$ cat config.mk
export PLATFORM = asap7
export DESIGN_NAME = cache_ctrl
export DESIGN_NICKNAME = d
export VERILOG_FILES = /design/src/rtl/cache_ctrl_pkg.sv /design/src/rtl/cache_ctrl.sv
export SDC_FILE = /design/constraint.sdc
export NUM_CORES = 1
export LEC_CHECK = 0
export BUFFER_PORTS_ARGS = -buffer_cell BUFx2_ASAP7_75t_R
export CAP_MARGIN = 25
export CORE_UTILIZATION = 41
export CORNER = BC
export DETAILED_ROUTE_END_ITERATION = 10
export GPL_ROUTABILITY_DRIVEN = 0
export GPL_TIMING_DRIVEN = 0
export PLACE_DENSITY_LB_ADDON = 0.25
export SLEW_MARGIN = 0
export SYNTH_ARGS = -nofsm -noshare
export SYNTH_HDL_FRONTEND = slang
export SYNTH_SLANG_ARGS = --single-unit
$ cat constraint.sdc
# times in ps, capacitances in fF
create_clock -name clk -period 330 [get_ports clk]
set_input_delay 33 -clock clk [delete_from_list [all_inputs] [get_ports clk]]
set_output_delay 33 -clock clk [all_outputs]
set_load 0.5 [all_outputs]
$ cat src/rtl/cache_ctrl_pkg.sv
// Shared geometry, address field layout and FSM encoding for the cache miss controller.
package cache_ctrl_pkg;

    localparam int ADDR_BITS        = 32;
    localparam int WORD_BITS        = 32;
    localparam int TAG_BITS         = 22;
    localparam int LINE_WORDS       = 4;
    localparam int LINE_WORDS_WIDTH = 2;
    localparam int WORD_BYTES_WIDTH = 2;
    localparam int INDEX_BITS       = ADDR_BITS - TAG_BITS - LINE_WORDS_WIDTH - WORD_BYTES_WIDTH;

    // Bit positions of each address field, LSB first: byte, word, index, tag.
    localparam int WORD_LSB  = WORD_BYTES_WIDTH;
    localparam int INDEX_LSB = WORD_LSB + LINE_WORDS_WIDTH;
    localparam int TAG_LSB   = INDEX_LSB + INDEX_BITS;

    localparam logic [LINE_WORDS_WIDTH-1:0] LAST_WORD = LINE_WORDS_WIDTH'(LINE_WORDS - 1);

    typedef enum logic [1:0] {
        IDLE = 2'd0,
        WB   = 2'd1,
        FILL = 2'd2,
        DONE = 2'd3
    } state_t;

    // Rebuild a word-aligned address from its tag, index and word-in-line fields.
    function automatic logic [ADDR_BITS-1:0] line_word_addr(
        input logic [TAG_BITS-1:0]         tag,
        input logic [INDEX_BITS-1:0]       index,
        input logic [LINE_WORDS_WIDTH-1:0] word
    );
        return {tag, index, word, {WORD_BYTES_WIDTH{1'b0}}};
    endfunction

endpackage

$ cat src/rtl/cache_ctrl.sv
// Write-back, write-allocate miss controller for a single cache_line store.
// Hits are served combinationally; misses write back a dirty victim then refill.
module cache_ctrl
    import cache_ctrl_pkg::*;
(
    input  logic                 clk,
    input  logic                 rst,

    input  logic                 cpu_req,
    input  logic                 cpu_we,
    input  logic [ADDR_BITS-1:0] cpu_addr,
    input  logic [WORD_BITS-1:0] cpu_din,
    output logic [WORD_BITS-1:0] cpu_dout,
    output logic                 cpu_stall,
    input  logic                 inv_req,

    output logic [ADDR_BITS-1:0] ln_addr,
    output logic                 ln_load,
    output logic                 ln_edit,
    output logic                 ln_invalid,
    output logic [WORD_BITS-1:0] ln_din,
    input  logic                 ln_hit,
    input  logic                 ln_valid,
    input  logic                 ln_dirty,
    input  logic [WORD_BITS-1:0] ln_dout,
    input  logic [TAG_BITS-1:0]  ln_tag,

    output logic                 mem_cs,
    output logic                 mem_we,
    output logic [ADDR_BITS-1:0] mem_addr,
    output logic [WORD_BITS-1:0] mem_dout,
    input  logic [WORD_BITS-1:0] mem_din,
    input  logic                 mem_ack
);

    state_t                      state_q, state_d;
    logic [LINE_WORDS_WIDTH-1:0] word_cnt_q, word_cnt_d;
    logic [TAG_BITS-1:0]         victim_tag_q, victim_tag_d;

    logic [TAG_BITS-1:0]         cpu_tag;
    logic [INDEX_BITS-1:0]       cpu_index;
    logic                        unused_addr_bits;

    assign cpu_tag          = cpu_addr[ADDR_BITS-1:TAG_LSB];
    assign cpu_index        = cpu_addr[TAG_LSB-1:INDEX_LSB];
    // Byte offset and the CPU's own word select are not needed by the controller itself.
    assign unused_addr_bits = ^cpu_addr[INDEX_LSB-1:0];

    // State, refill word counter and victim tag; async reset abandons any memory transaction.
    always_ff @(posedge clk or posedge rst) begin
        if (rst) begin
            state_q      <= IDLE;
            word_cnt_q   <= '0;
            victim_tag_q <= '0;
        end else begin
            state_q      <= state_d;
            word_cnt_q   <= word_cnt_d;
            victim_tag_q <= victim_tag_d;
        end
    end

    // Next-state and all outputs; every output defaults to its idle value.
    always_comb begin
        state_d      = state_q;
        word_cnt_d   = word_cnt_q;
        victim_tag_d = victim_tag_q;

        cpu_dout     = '0;
        cpu_stall    = 1'b0;
        ln_addr      = cpu_addr;
        ln_load      = 1'b0;
        ln_edit      = 1'b0;
        ln_invalid   = 1'b0;
        ln_din       = '0;
        mem_cs       = 1'b0;
        mem_we       = 1'b0;
        mem_addr     = '0;
        mem_dout     = '0;

        unique case (state_q)
            IDLE: begin
                if (cpu_req) begin
                    if (ln_hit) begin
                        if (cpu_we) begin
                            ln_edit = 1'b1;
                            ln_din  = cpu_din;
                        end else begin
                            cpu_dout = ln_dout;
                        end
                    end else begin
                        cpu_stall  = 1'b1;
                        word_cnt_d = '0;
                        if (ln_valid && ln_dirty) begin
                            victim_tag_d = ln_tag;
                            state_d      = WB;
                        end else begin
                            state_d = FILL;
                        end
                    end
                end else if (inv_req) begin
                    // Dirty contents are dropped on purpose: no write-back on invalidate.
                    ln_invalid = 1'b1;
                end
            end

            WB: begin
                cpu_stall = 1'b1;
                mem_cs    = 1'b1;
                mem_we    = 1'b1;
                mem_addr  = line_word_addr(victim_tag_q, cpu_index, word_cnt_q);
                ln_addr   = mem_addr;
                mem_dout  = ln_dout;
                if (mem_ack) begin
                    word_cnt_d = word_cnt_q + 1'b1;
                    if (word_cnt_q == LAST_WORD) begin
                        word_cnt_d = '0;
                        state_d    = FILL;
                    end
                end
            end

            FILL: begin
                cpu_stall = 1'b1;
                mem_cs    = 1'b1;
                mem_addr  = line_word_addr(cpu_tag, cpu_index, word_cnt_q);
                ln_addr   = mem_addr;
                // ln_hit goes high after the first load and is deliberately not consulted here.
                if (mem_ack) begin
                    ln_load    = 1'b1;
                    ln_din     = mem_din;
                    word_cnt_d = word_cnt_q + 1'b1;
                    if (word_cnt_q == LAST_WORD) begin
                        state_d = DONE;
                    end
                end
            end

            DONE: begin
                // One settling cycle; IDLE then replays the request as a hit.
                cpu_stall = 1'b1;
                state_d   = IDLE;
            end

            default: begin
                state_d = IDLE;
            end
        endcase
    end

endmodule

# Word-level counts from Yosys, hierarchy flattened
# Cells that the tools add are included.
# word_totals
output_inout_bits,166
word_cells,63
ff_bits,26
# classes
add_sub_neg,1
n_reduce_logical,8
mux,40
eq_ne,10
bitwise,1
# ops
operator,count
two-way mux 32 bit,9
one-hot mux 32 bit (2 select lines),3
two-way mux 2 bit,12
two-way mux 1 bit,13
inequality test 2 bit (second input constant),6
one-hot mux 2 bit (4 select lines),1
equality test 2 bit (second input constant),3
one-hot mux 2 bit (3 select lines),1
AND reduction 6 bit,1
AND reduction 5 bit,1
AND reduction 4 bit,1
nonzero test 3 bit,1
OR reduction 3 bit,1
adder 2 x 1 -> 2 bit (second input constant),1
equality test 2 x 1 -> 1 bit (second input constant),1
zero test 2 bit,1
one-hot mux 1 bit (2 select lines),1
OR reduction 2 bit,1
logical AND 1 bit,1
NOT 1 bit,1

# Depth between registers and ports, before layout
# Gate-level depths: netlist of run 1.
# depth
word_depth,5
mapped_depth,5
ltp_nobuf,4

# Least setup slack after synthesis of run 1
# Ideal clock, no wire load.
# synth_timing
path_kind,register -> output
start,register state_q[0]
end,output port cpu_dout[10]
setup_slack_ps,151.8
stages_incl_launch_ff,5
required_ps,297.0
arrival_ps,145.2
path_buffers,2
path_cell_list,DFFASRHQNx1 -> BUFx6f -> AND5x1 -> BUFx3 -> AND2x2
# synth_via
elab_chain_len,2
# synth_lines
element,line,text
"start, declared",cache_ctrl.sv:36,"state_t state_q, state_d;"
"start signal, assigned",cache_ctrl.sv:56,state_q <= state_d;
zero test 2 bit,cache_ctrl.sv:80,unique case (state_q)
two-way mux 32 bit,cache_ctrl.sv:80,
"end, declared",cache_ctrl.sv:13,"output logic [WORD_BITS-1:0] cpu_dout,"
# Every way passes these cells.

# Worst setup path after layout of run 1
# layout_timing
start,register state_q[0]
end,output port cpu_dout[15]
# Same word-level chain as after synthesis.

==> results.cfg, run 1 <==
[power_and_ir_drop]
switching_share_pct = 40.4
p_leak_nw = 39.0
irDropWorstVdd_mv = 5.11
p_int_mw = 0.649
p_per_area_mw_per_mm2 = 16400
p_comb_share_pct = 73.2
pwr-share-clk_pct = 4.8
seq_power_share_pct = 21.9
power.switching_mw = 0.440

[drt]
wl_per_cell_um = 2.17
drtIter0Drc = 106
vias = 5313
routed_via_density = 6.84
drc_errors = 0
wirelength_um = 1680
first_pass_iters = 4
drtAntennaViolNets = 0

[sta]
hold_viol_final = 0
min_period_ps = 255
finalCritPeriodShare_pct = 77.3
finalHoldWorstSlack_ps = 25.5
fin_tns_setup_ps = 0
worst_slack_ps = 74.9
slew_headroom_pct = 48.8
rsz0062_at_grt = no
skew_ps = 2.00
setup_viol = 0
tightest_slew_ps = 164
fmax_ghz = 3.92
drv_slew = 0

[worst_hold_path]
hold_start = ln_tag[12]
hp-class = in -> reg

[floorplan]
die_h_um = 11.8
num_io_pins = 325
core_um2 = 95.0
dieArea_um2 = 140
start_util_pct = 41.6
row_count = 36
die_w_um = 11.8

[placed_design]
dp.final_hpwl_um = 1460
pre_cts_ws_ps = 121
portBuffers = 322
dp_cells = 773

[cells_and_area]
nFillCells = 578
fin_cells = 777
drive_gt1_share_pct = 64.0
diodes = 0
layout.nets = 865
syn_to_final_growth_pct = 68.3

[cts]
insertion_delay_ps = 37
numCtsBuffers = 3
cts.clk_slew.worst_paths_ps = 35
cts_resized = 0
cts_buffer_depth = 2
cts-htree-levels = 1
postCtsSetupBuffers = 0
clkSinkCount = 26
ctsHoldBuffers = 0
cts-root-buf = BUFx2
cts_tree = done

[critical_path]
r2r_slack_ps = 160
cp-end-kind = output pin
critical_path_arrival_ps = 222
crit_slowest_cell = DFFASRHQNx1
rr_startpoint = state_q[1]
worstPathRequired_ps = 297
path_buf_inv = 3
worstPathMaxFanout = 10
cp_slowest_stage_delay_ps = 63
critPathLaunch = state_q[0]
crit_chain = BUFx6f, AND5x1, BUFx3, AND2x2, BUFx2
critPathTopFamily = flip-flops
startpoint_type = flip-flop
crit_type = reg -> out

[run_status]
outcome = complete, no violations

[yosys]
ys_ff_latch = 26
synth_cell_types = 29
seq_area_frac_synth_pct = 24.9
syn_inst = 353
yosys_warnings = 1
syn_area_per_cell_um2 = 0.112
syn_area_um2 = 39.5

[grt]
grt_use_total_pct = 13.6
m4_usage_pct = 5.84
grt_pass1_wl_um = 2470
grt_pass1_vias = 4912
grt.busiest_layer = M3
grt_max_degree = 27
overflow = 0
grt_util_m2_pct = 27.1
m3_usage_pct = 28.0

[flow_run]
max_cap_violations = 0
==> synth_stat cells <==
cell,instances,area (µm²)
AND2x2,40,3.50
AND2x4,1,0.146
AND3x1,55,4.81
AND3x4,1,0.204
AND4x1,3,0.306
AND5x1,2,0.233
AND5x2,1,0.292
AO211x2,1,0.233
AO21x1,47,4.11
AO32x1,32,3.73
BUFx2,38,2.77
BUFx3,5,0.437
BUFx4f,1,0.117
BUFx6f,4,0.583
DFFASRHQNx1,26,9.86
INVx1,34,1.49
INVx3,1,0.0729
NAND2x1,3,0.262
NAND2x2,1,0.146
NOR2x1,1,0.0875
OA211x2,2,0.233
OA21x2,25,2.55
OA222x2,2,0.350
OR2x2,1,0.0875
OR3x1,1,0.0875
OR5x1,22,2.57
TIEHIx1,1,0.0437
TIELOx1,1,0.0437
XNOR2x2,1,0.160
==> flip-flops by register name, summed over array words and instances, names as in the netlist <==
register,cells
victim_tag_q,22
word_cnt_q,2
state_q,2
==> cell usage in the layout (no fill, tap or decap) <==
master / instances
AND5x1: 2
NAND2x1: 3
AND3x1: 55
AND5x2: 1
OR3x1: 1
OA21x2: 25
OR5x1: 22
INVx1: 34
OA211x2: 2
BUFx2: 363
AND4x1: 3
BUFx4f: 1
AO32x1: 32
TIELOx1: 2
OR2x2: 1
AO211x2: 1
AND2x2: 40
BUFx3: 5
AO21x1: 47
DFFASRHQNx1: 26
XNOR2x2: 1
INVx3: 2
BUFx6f: 4
OA222x2: 2
AND2x4: 1
TIEHIx1: 26
AND3x4: 1
NOR2x1: 1
NAND2x2: 1
==> logic make-up after synthesis <==
kind of cell / synth area share [%]
other cells: 0.221
xor+xnor: 0.406
simple gates: 32.2
compound gates: 28.4
flops: 24.9
buf+inv: 13.8
==> power by group through the flow <==
stage | registers [mW] | logic [mW] | clock network [mW]
5_1_grt | 0.242 | 0.833 | 0.0549
4_1_cts | 0.239 | 0.798 | 0.0529
3_5_place_dp | 0.244 | 0.796 | 0
6_report | 0.239 | 0.797 | 0.0525
2_1_floorplan | 0.239 | 0.513 | 0
3_3_place_gp | 0.241 | 0.786 | 0
==> final timing paths <==
kind	to	depth (start not counted)
worst max-delay path	cpu_dout[15]	5
worst min-delay path	victim_tag_q[12]	3
worst max register to register	victim_tag_q[5]	5
worst min register to register	victim_tag_q[0]	2
max in group asynchronous	state_q[1]	2
min in group asynchronous	victim_tag_q[10]	2
==> layout make-up <==
type	count	area, µm²	area share (%)
repair buffers	322	23.5	35.3
clock inverters	1	0.0729	0.110
inverters	35	1.56	2.35
multi-input cells	242	24.1	36.2
plain buffers	48	3.91	5.87
flip-flops and latches	26	9.86	14.8
clock buffers	3	0.219	0.329
tie cells	28	1.22	1.84
well taps	72	2.10	3.16
==> per-layer routing <==
layer | vias up | share of wire, % | routed length [µm]
M1 | 1969 | - | -
M5 | 0 | 9.5 | 160
M3 | 519 | 45 | 754
M4 | 191 | 16 | 273
M2 | 2634 | 29 | 494
M6 | 0 | 0 | 0
M7 | - | 0 | 0
==> worst register-to-register path: stages, from the launching register on <==
cell         delay (ps)
DFFASRHQNx1          51
BUFx6f               20
AND4x1               28
AND3x4               25
BUFx6f               16
OA21x2               19
==> per-stage QoR <==
step / cell area, µm² / utilization, % / total power, mW
after floorplan: 40.6 / - / 0.752
after global placement: 66.2 / 69.7 / 1.03
after detailed placement: 66.2 / 69.7 / 1.04
after CTS: 66.5 / 70.0 / 1.09
after global routing: 66.5 / 70.0 / 1.13
final: 66.5 / 70.0 / 1.09
Power figures use the tool's default switching activity.
==> run 2, diff against run 1 <==
- CORE_UTILIZATION: 41 -> 38
- clock period: 330 -> 260 ps (I/O delays scaled with it)
==> run 2 against run 1 <==
Compared with the run above: global-route usage is 0.16 points lower; sequential power rose by 26%; final cell count up 0.26%; die area is 6.5% higher.
==> results.cfg, run 2 (synthesized netlist as in run 1, its figures left out) <==
[sta]
rsz0062_at_grt = no
tightest_slew_ps = 164
slew_headroom_pct = 48.8
fmax_ghz = 4.00
fin_tns_setup_ps = 0
finalCritPeriodShare_pct = 96.2
skew_ps = 4.42
min_period_ps = 250
setup_viol = 0
drv_slew = 0
hold_viol_final = 0

[floorplan]
core_um2 = 101
row_count = 37
dieArea_um2 = 149
die_w_um = 12.2
start_util_pct = 39.0
num_io_pins = 325
die_h_um = 12.2

[critical_path]
crit_slowest_cell = DFFASRHQNx1
rr_startpoint = state_q[1]
crit_type = reg -> out
timing.rr.end = victim_tag_q[7]
crit_chain = BUFx6f, INVx3, NAND2x1, BUFx2, AO21x1, BUFx2
startpoint_type = flip-flop
cp-end-kind = output pin
critical_path_arrival_ps = 224
cp_slowest_stage_delay_ps = 64
reg2regPathDepth = 5
crit_end = ln_addr[19]
critPathLaunch = state_q[0]
r2r_slack_ps = 85
cp_common_cell = BUFx2
worstPathMaxFanout = 10
worstPathRequired_ps = 234

[power_and_ir_drop]
power.switching_mw = 0.566
power.total_mw = 1.39
pwr-share-clk_pct = 4.9
p_leak_nw = 39.0
seq_power_share_pct = 21.7
switching_share_pct = 40.7
p_per_area_mw_per_mm2 = 20900
irDropWorstVdd_mv = 5.73
p_int_mw = 0.824
p_comb_share_pct = 73.4

[cts]
cts-htree-levels = 1
insertion_delay_ps = 39
cts_resized = 0
postCtsSetupBuffers = 0
ctsHoldBuffers = 0
clkSinkCount = 26
cts.clk_slew.worst_paths_ps = 36
cts_tree = done
numCtsBuffers = 3
cts_buffer_depth = 2
cts-root-buf = BUFx2

[grt]
overflow = 0
grt_pass1_wl_um = 2600
grt_use_total_pct = 13.4
grt_max_degree = 27
grt_pass1_vias = 5085

[cells_and_area]
layout.nets = 865
final_common_cell = BUFx2
diodes = 0
syn_to_final_growth_pct = 68.5
top_register = victim_tag_q
layout_common_cells = BUFx2 (363), AND3x1 (55), AO21x1 (47)
top_regs = victim_tag_q: 22 flops, state_q: 2 flops, word_cnt_q: 2 flops
drive_gt1_share_pct = 64.0
largest_reg_flops = 22

[worst_hold_path]
hp-class = in -> reg
hold_start = ln_tag[20]
min_path_cells = 3

[drt]
routed_via_density = 6.80
drtAntennaViolNets = 0
wirelength_um = 1760
drc_errors = 0
first_pass_iters = 3
wl_per_cell_um = 2.26
drtIter0Drc = 92
vias = 5295

[placed_design]
portBuffers = 322
dp.final_hpwl_um = 1510

[run_status]
outcome = complete, no violations

[flow_run]
max_cap_violations = 0
[run 2: cell counts in the layout (fill, tap and decap cells not counted)]
No cell type changed its count.
[run 2: metal layers]
| layer | global-route usage [%] | routed length (µm) | up-vias |
|---|---|---|---|
| M7 | 0 | 0 | - |
| M6 | 0 | 0 | 0 |
| M5 | 5.94 | 136 | 2 |
| M4 | 8.45 | 304 | 168 |
| M3 | 23.2 | 711 | 564 |
| M2 | 29.2 | 607 | 2592 |
| M1 | - | - | 1969 |
[run 2: worst min path at each step]
stage | endpoint | slack, ps
finish | victim_tag_q[20] | 18
floorplan | word_cnt_q[1] | 48
global placement | victim_tag_q[0] | 49
CTS | victim_tag_q[20] | 19
global route | victim_tag_q[0] | 18
detailed placement | victim_tag_q[3] | 49
[run 2: power by group through the flow]
stage / clock [mW] / sequential [mW] / combinational [mW]
after floorplan: 0 / 0.303 / 0.651
after global placement: 0 / 0.306 / 1.00
after detailed placement: 0 / 0.308 / 1.02
after CTS: 0.0684 / 0.303 / 1.02
after global routing: 0.0721 / 0.306 / 1.06
final: 0.0682 / 0.302 / 1.02
[run 2: worst max-delay path: cells and delay by family, from the launching register on]
kind,cells,cell delay (ps)
simple gates,1,23
buf+inv,4,75
flops,1,64
compound gates,1,17
[run 2: layout make-up]
cell class / count / area, µm²
multi-input cells: 242 / 24.1
well taps: 74 / 2.16
plain buffers: 48 / 3.91
tie cells: 28 / 1.22
fillers: 619 / 34.8
flip-flops and latches: 26 / 9.86
clock buffers: 3 / 0.219
repair buffers: 322 / 23.5
clock inverters: 1 / 0.0729
inverters: 35 / 1.56
[run 2: stage by stage]
| stage | util [%] | setup slack, ps | std cells | cell area, µm² | hold slack (ps) |
|---|---|---|---|---|---|
| 4_1_cts | 65.6 | 10.5 | 779 | 66.6 | 18.6 |
| 3_3_place_gp | 65.4 | 59.8 | 775 | 66.3 | 49.1 |
| 5_1_grt | 65.6 | 3.01 | 779 | 66.6 | 17.6 |
| 2_1_floorplan | - | 88.8 | 379 | 40.6 | 47.8 |
| 3_5_place_dp | 65.4 | 58.8 | 775 | 66.3 | 48.9 |
| 6_report | 65.6 | 10.0 | 779 | 66.6 | 18.2 |
==> run 3, diff against run 2 <==
- ABC_AREA: default -> 1
- CORE_UTILIZATION: 38 -> 31
- PLACE_DENSITY: default -> 0.75
- PLACE_DENSITY_LB_ADDON: 0.25 -> default
==> run 3 against run 2 <==
Compared with the run above: final cell count increased by 17%; register-to-register slack got worse by 6 ps; worst hold slack got worse by 10 ps; sequential cell count unchanged; sequential share of layout area decreased by 2.0 points; sequential power decreased by 7.3%; critical endpoint is now ln_din[9].
==> results.cfg, run 3 <==
[run_status]
outcome = complete, no violations

[placed_design]
dp.final_hpwl_um = 1530
dp_cells = 882
portBuffers = 322

[power_and_ir_drop]
pwr-share-clk_pct = 5.0
irDropWorstVdd_mv = 4.49
power.total_mw = 1.56
power.switching_mw = 0.721
p_leak_nw = 45.2
seq_power_share_pct = 17.9
switching_share_pct = 46.2
p_int_mw = 0.840
p_per_area_mw_per_mm2 = 20300
p_comb_share_pct = 77.0

[yosys]
synth_commonest_cells = AND3x1 (89), INVx1 (62), NAND2x1 (58), OAI21x1 (58), AO21x1 (46)
synth_cell_types = 25
yosys.area_share.simple_pct = 41.4
synth_area_leaders = DFFASRHQNx1 (21%), AND3x1 (16%), OAI21x1 (14%), NAND2x1 (11%), AO21x1 (8.4%)
syn_area_um2 = 47.7
yosys_warnings = 1
seq_area_frac_synth_pct = 20.7
synth_top_area_share_pct = 20.7
synth_top_flop_cell = DFFASRHQNx1
synth_compound_area_share_pct = 23.2
syn_inst = 444
synth_xor_xnor_area_share_pct = 0
async_reset_ff_share_pct = 100
ys_ff_latch = 26
yosysTopAreaCell = DFFASRHQNx1
yosys.area_share.adder_pct = 0
synth_comb_area_leader = simple AND/OR/NAND/NOR gates
synth_most_common_cell = AND3x1
syn_area_per_cell_um2 = 0.107

[critical_path]
crit_slowest_cell = DFFASRHQNx1
crit_type = reg -> out
reg2regPathDepth = 6
cp-end-kind = output pin
worstPathMaxFanout = 10
critical_path_arrival_ps = 226
cp_common_cell = BUFx2
path_buf_inv = 4
rr_startpoint = state_q[1]
critPathTopFamily = buffers and inverters
crit_chain = INVx2, AND3x1, BUFx2, BUFx3, NAND2x1, OAI21x1, BUFx2
worstPathRequired_ps = 234
r2r_slack_ps = 79
startpoint_type = flip-flop
timing.rr.end = victim_tag_q[16]
cp_slowest_stage_delay_ps = 65

[floorplan]
core_um2 = 150
die_h_um = 14.4
start_util_pct = 31.7
die_w_um = 14.4
dieArea_um2 = 207
row_count = 45
num_io_pins = 325

[cts]
insertion_delay_ps = 40
clkSinkCount = 26
numCtsBuffers = 3
cts-htree-levels = 1
cts.clk_slew.worst_paths_ps = 21
cts_buffer_depth = 2
cts-root-buf = BUFx4
cts_resized = 0
cts_tree = done

[sta]
finalHoldWorstSlack_ps = 8.14
setup_viol = 0
min_period_ps = 252
fin_tns_setup_ps = 0
hold_viol_final = 0
fmax_ghz = 3.96
skew_ps = 1.33
finalCritPeriodShare_pct = 97.1
drv_slew = 0
rsz0062_at_grt = no
tightest_slew_ps = 165
slew_headroom_pct = 48.5

[worst_hold_path]
hold_start = mem_ack
min_path_cells = 4
hp-class = in -> reg
hold_path_end = word_cnt_q[1]

[grt]
grt_pass1_vias = 5243
grt_max_degree = 27
grt_pass1_wl_um = 2710
overflow = 0
grt_use_total_pct = 10.0

[drt]
m3_length_um = 787
drtAntennaViolNets = 0
drc_errors = 0
drtIter0Drc = 87
wl_m4_um = 271
first_pass_iters = 4
wl_per_cell_um = 1.96
m2_length_um = 588
wirelength_um = 1780
vias = 5491
routed_via_density = 6.05
topRoutingLayerUsed = M5

[cells_and_area]
top_register = victim_tag_q
fin_cells = 908
layout_common_cells = BUFx2 (376), AND3x1 (89), INVx1 (62)
final_common_cell = BUFx2
nFillCells = 876
utilization_pct = 51.2
largest_reg_flops = 22
diodes = 0
top_regs = victim_tag_q: 22 flops, state_q: 2 flops, word_cnt_q: 2 flops
syn_to_final_growth_pct = 61.3
layout.nets = 978
drive_gt1_share_pct = 51.3

[flow_run]
max_cap_violations = 0
## run 3: changes by cell type in the layout (fill, tap and decap cells not counted), sizes merged, moves of 25 or more
cell / change
AND3: +33
NAND2: +57
AO32: -32
INV: +33
AND2: -32
OA21: -25
OAI21: +58
## run 3: metal layers
layer	up-vias	GRT usage, %
M1	2157	-
M2	2680	20.6
M3	499	19.9
M4	155	4.53
M5	0	3.93
M6	0	0
M7	-	0
## run 3: through the flow
stage	setup slack, ps	area (µm²)
floorplan	81.0	48.8
global placement	54.5	74.9
detailed placement	54.4	74.9
CTS	7.51	76.9
global route	0.993	76.9
finish	7.54	76.9
## run 3: cells by family (layout without fill, tap and decap cells)
logic type | after synthesis | in the layout
flops | 26 | 26
other cells | 2 | 28
simple gates | 196 | 196
compound gates | 106 | 106
buf+inv | 114 | 462
## run 3: power groups by stage
stage	Clock (mW)	Sequential, mW	Combinational, mW
floorplan	0	0.282	0.783
global placement	0	0.285	1.19
detailed placement	0	0.286	1.20
CTS	0.0795	0.281	1.21
global route	0.0828	0.284	1.26
finish	0.0785	0.280	1.20
## run 3: cell type report
| class | instances | area, µm² | area share (%) |
|---|---|---|---|
| clock inverters | 1 | 0.0729 | 0.0948 |
| repair buffers | 344 | 25.1 | 32.6 |
| clock buffers | 3 | 0.306 | 0.398 |
| well taps | 90 | 2.62 | 3.41 |
| tie cells | 28 | 1.22 | 1.59 |
| multi-input cells | 302 | 30.8 | 40.1 |
| plain buffers | 46 | 3.82 | 4.97 |
| flip-flops and latches | 26 | 9.86 | 12.8 |
| inverters | 68 | 3.11 | 4.04 |
## run 3: worst max-delay path by stage
stage                from         end  cells past startpoint
6_report       state_q[1]   ln_din[9]                      7
3_3_place_gp   state_q[1]   ln_din[9]                      7
5_1_grt        state_q[1]  ln_din[28]                      6
4_1_cts        state_q[1]  ln_din[28]                      6
3_5_place_dp   state_q[1]  ln_din[28]                      6
2_1_floorplan  state_q[1]  ln_din[11]                      6
## run 3: what timing repair did
action,CTS,global route
hold endpoints to repair,22,0
hold buffers,22,0
endpoints found under the setup margin,0,0
setup buffers,0,0
## run 3: tightest hold or removal path, stage by stage
cell,delay (ps)
BUFx2,13
OAI21x1,6
OR4x1,11
NAND2x1,6
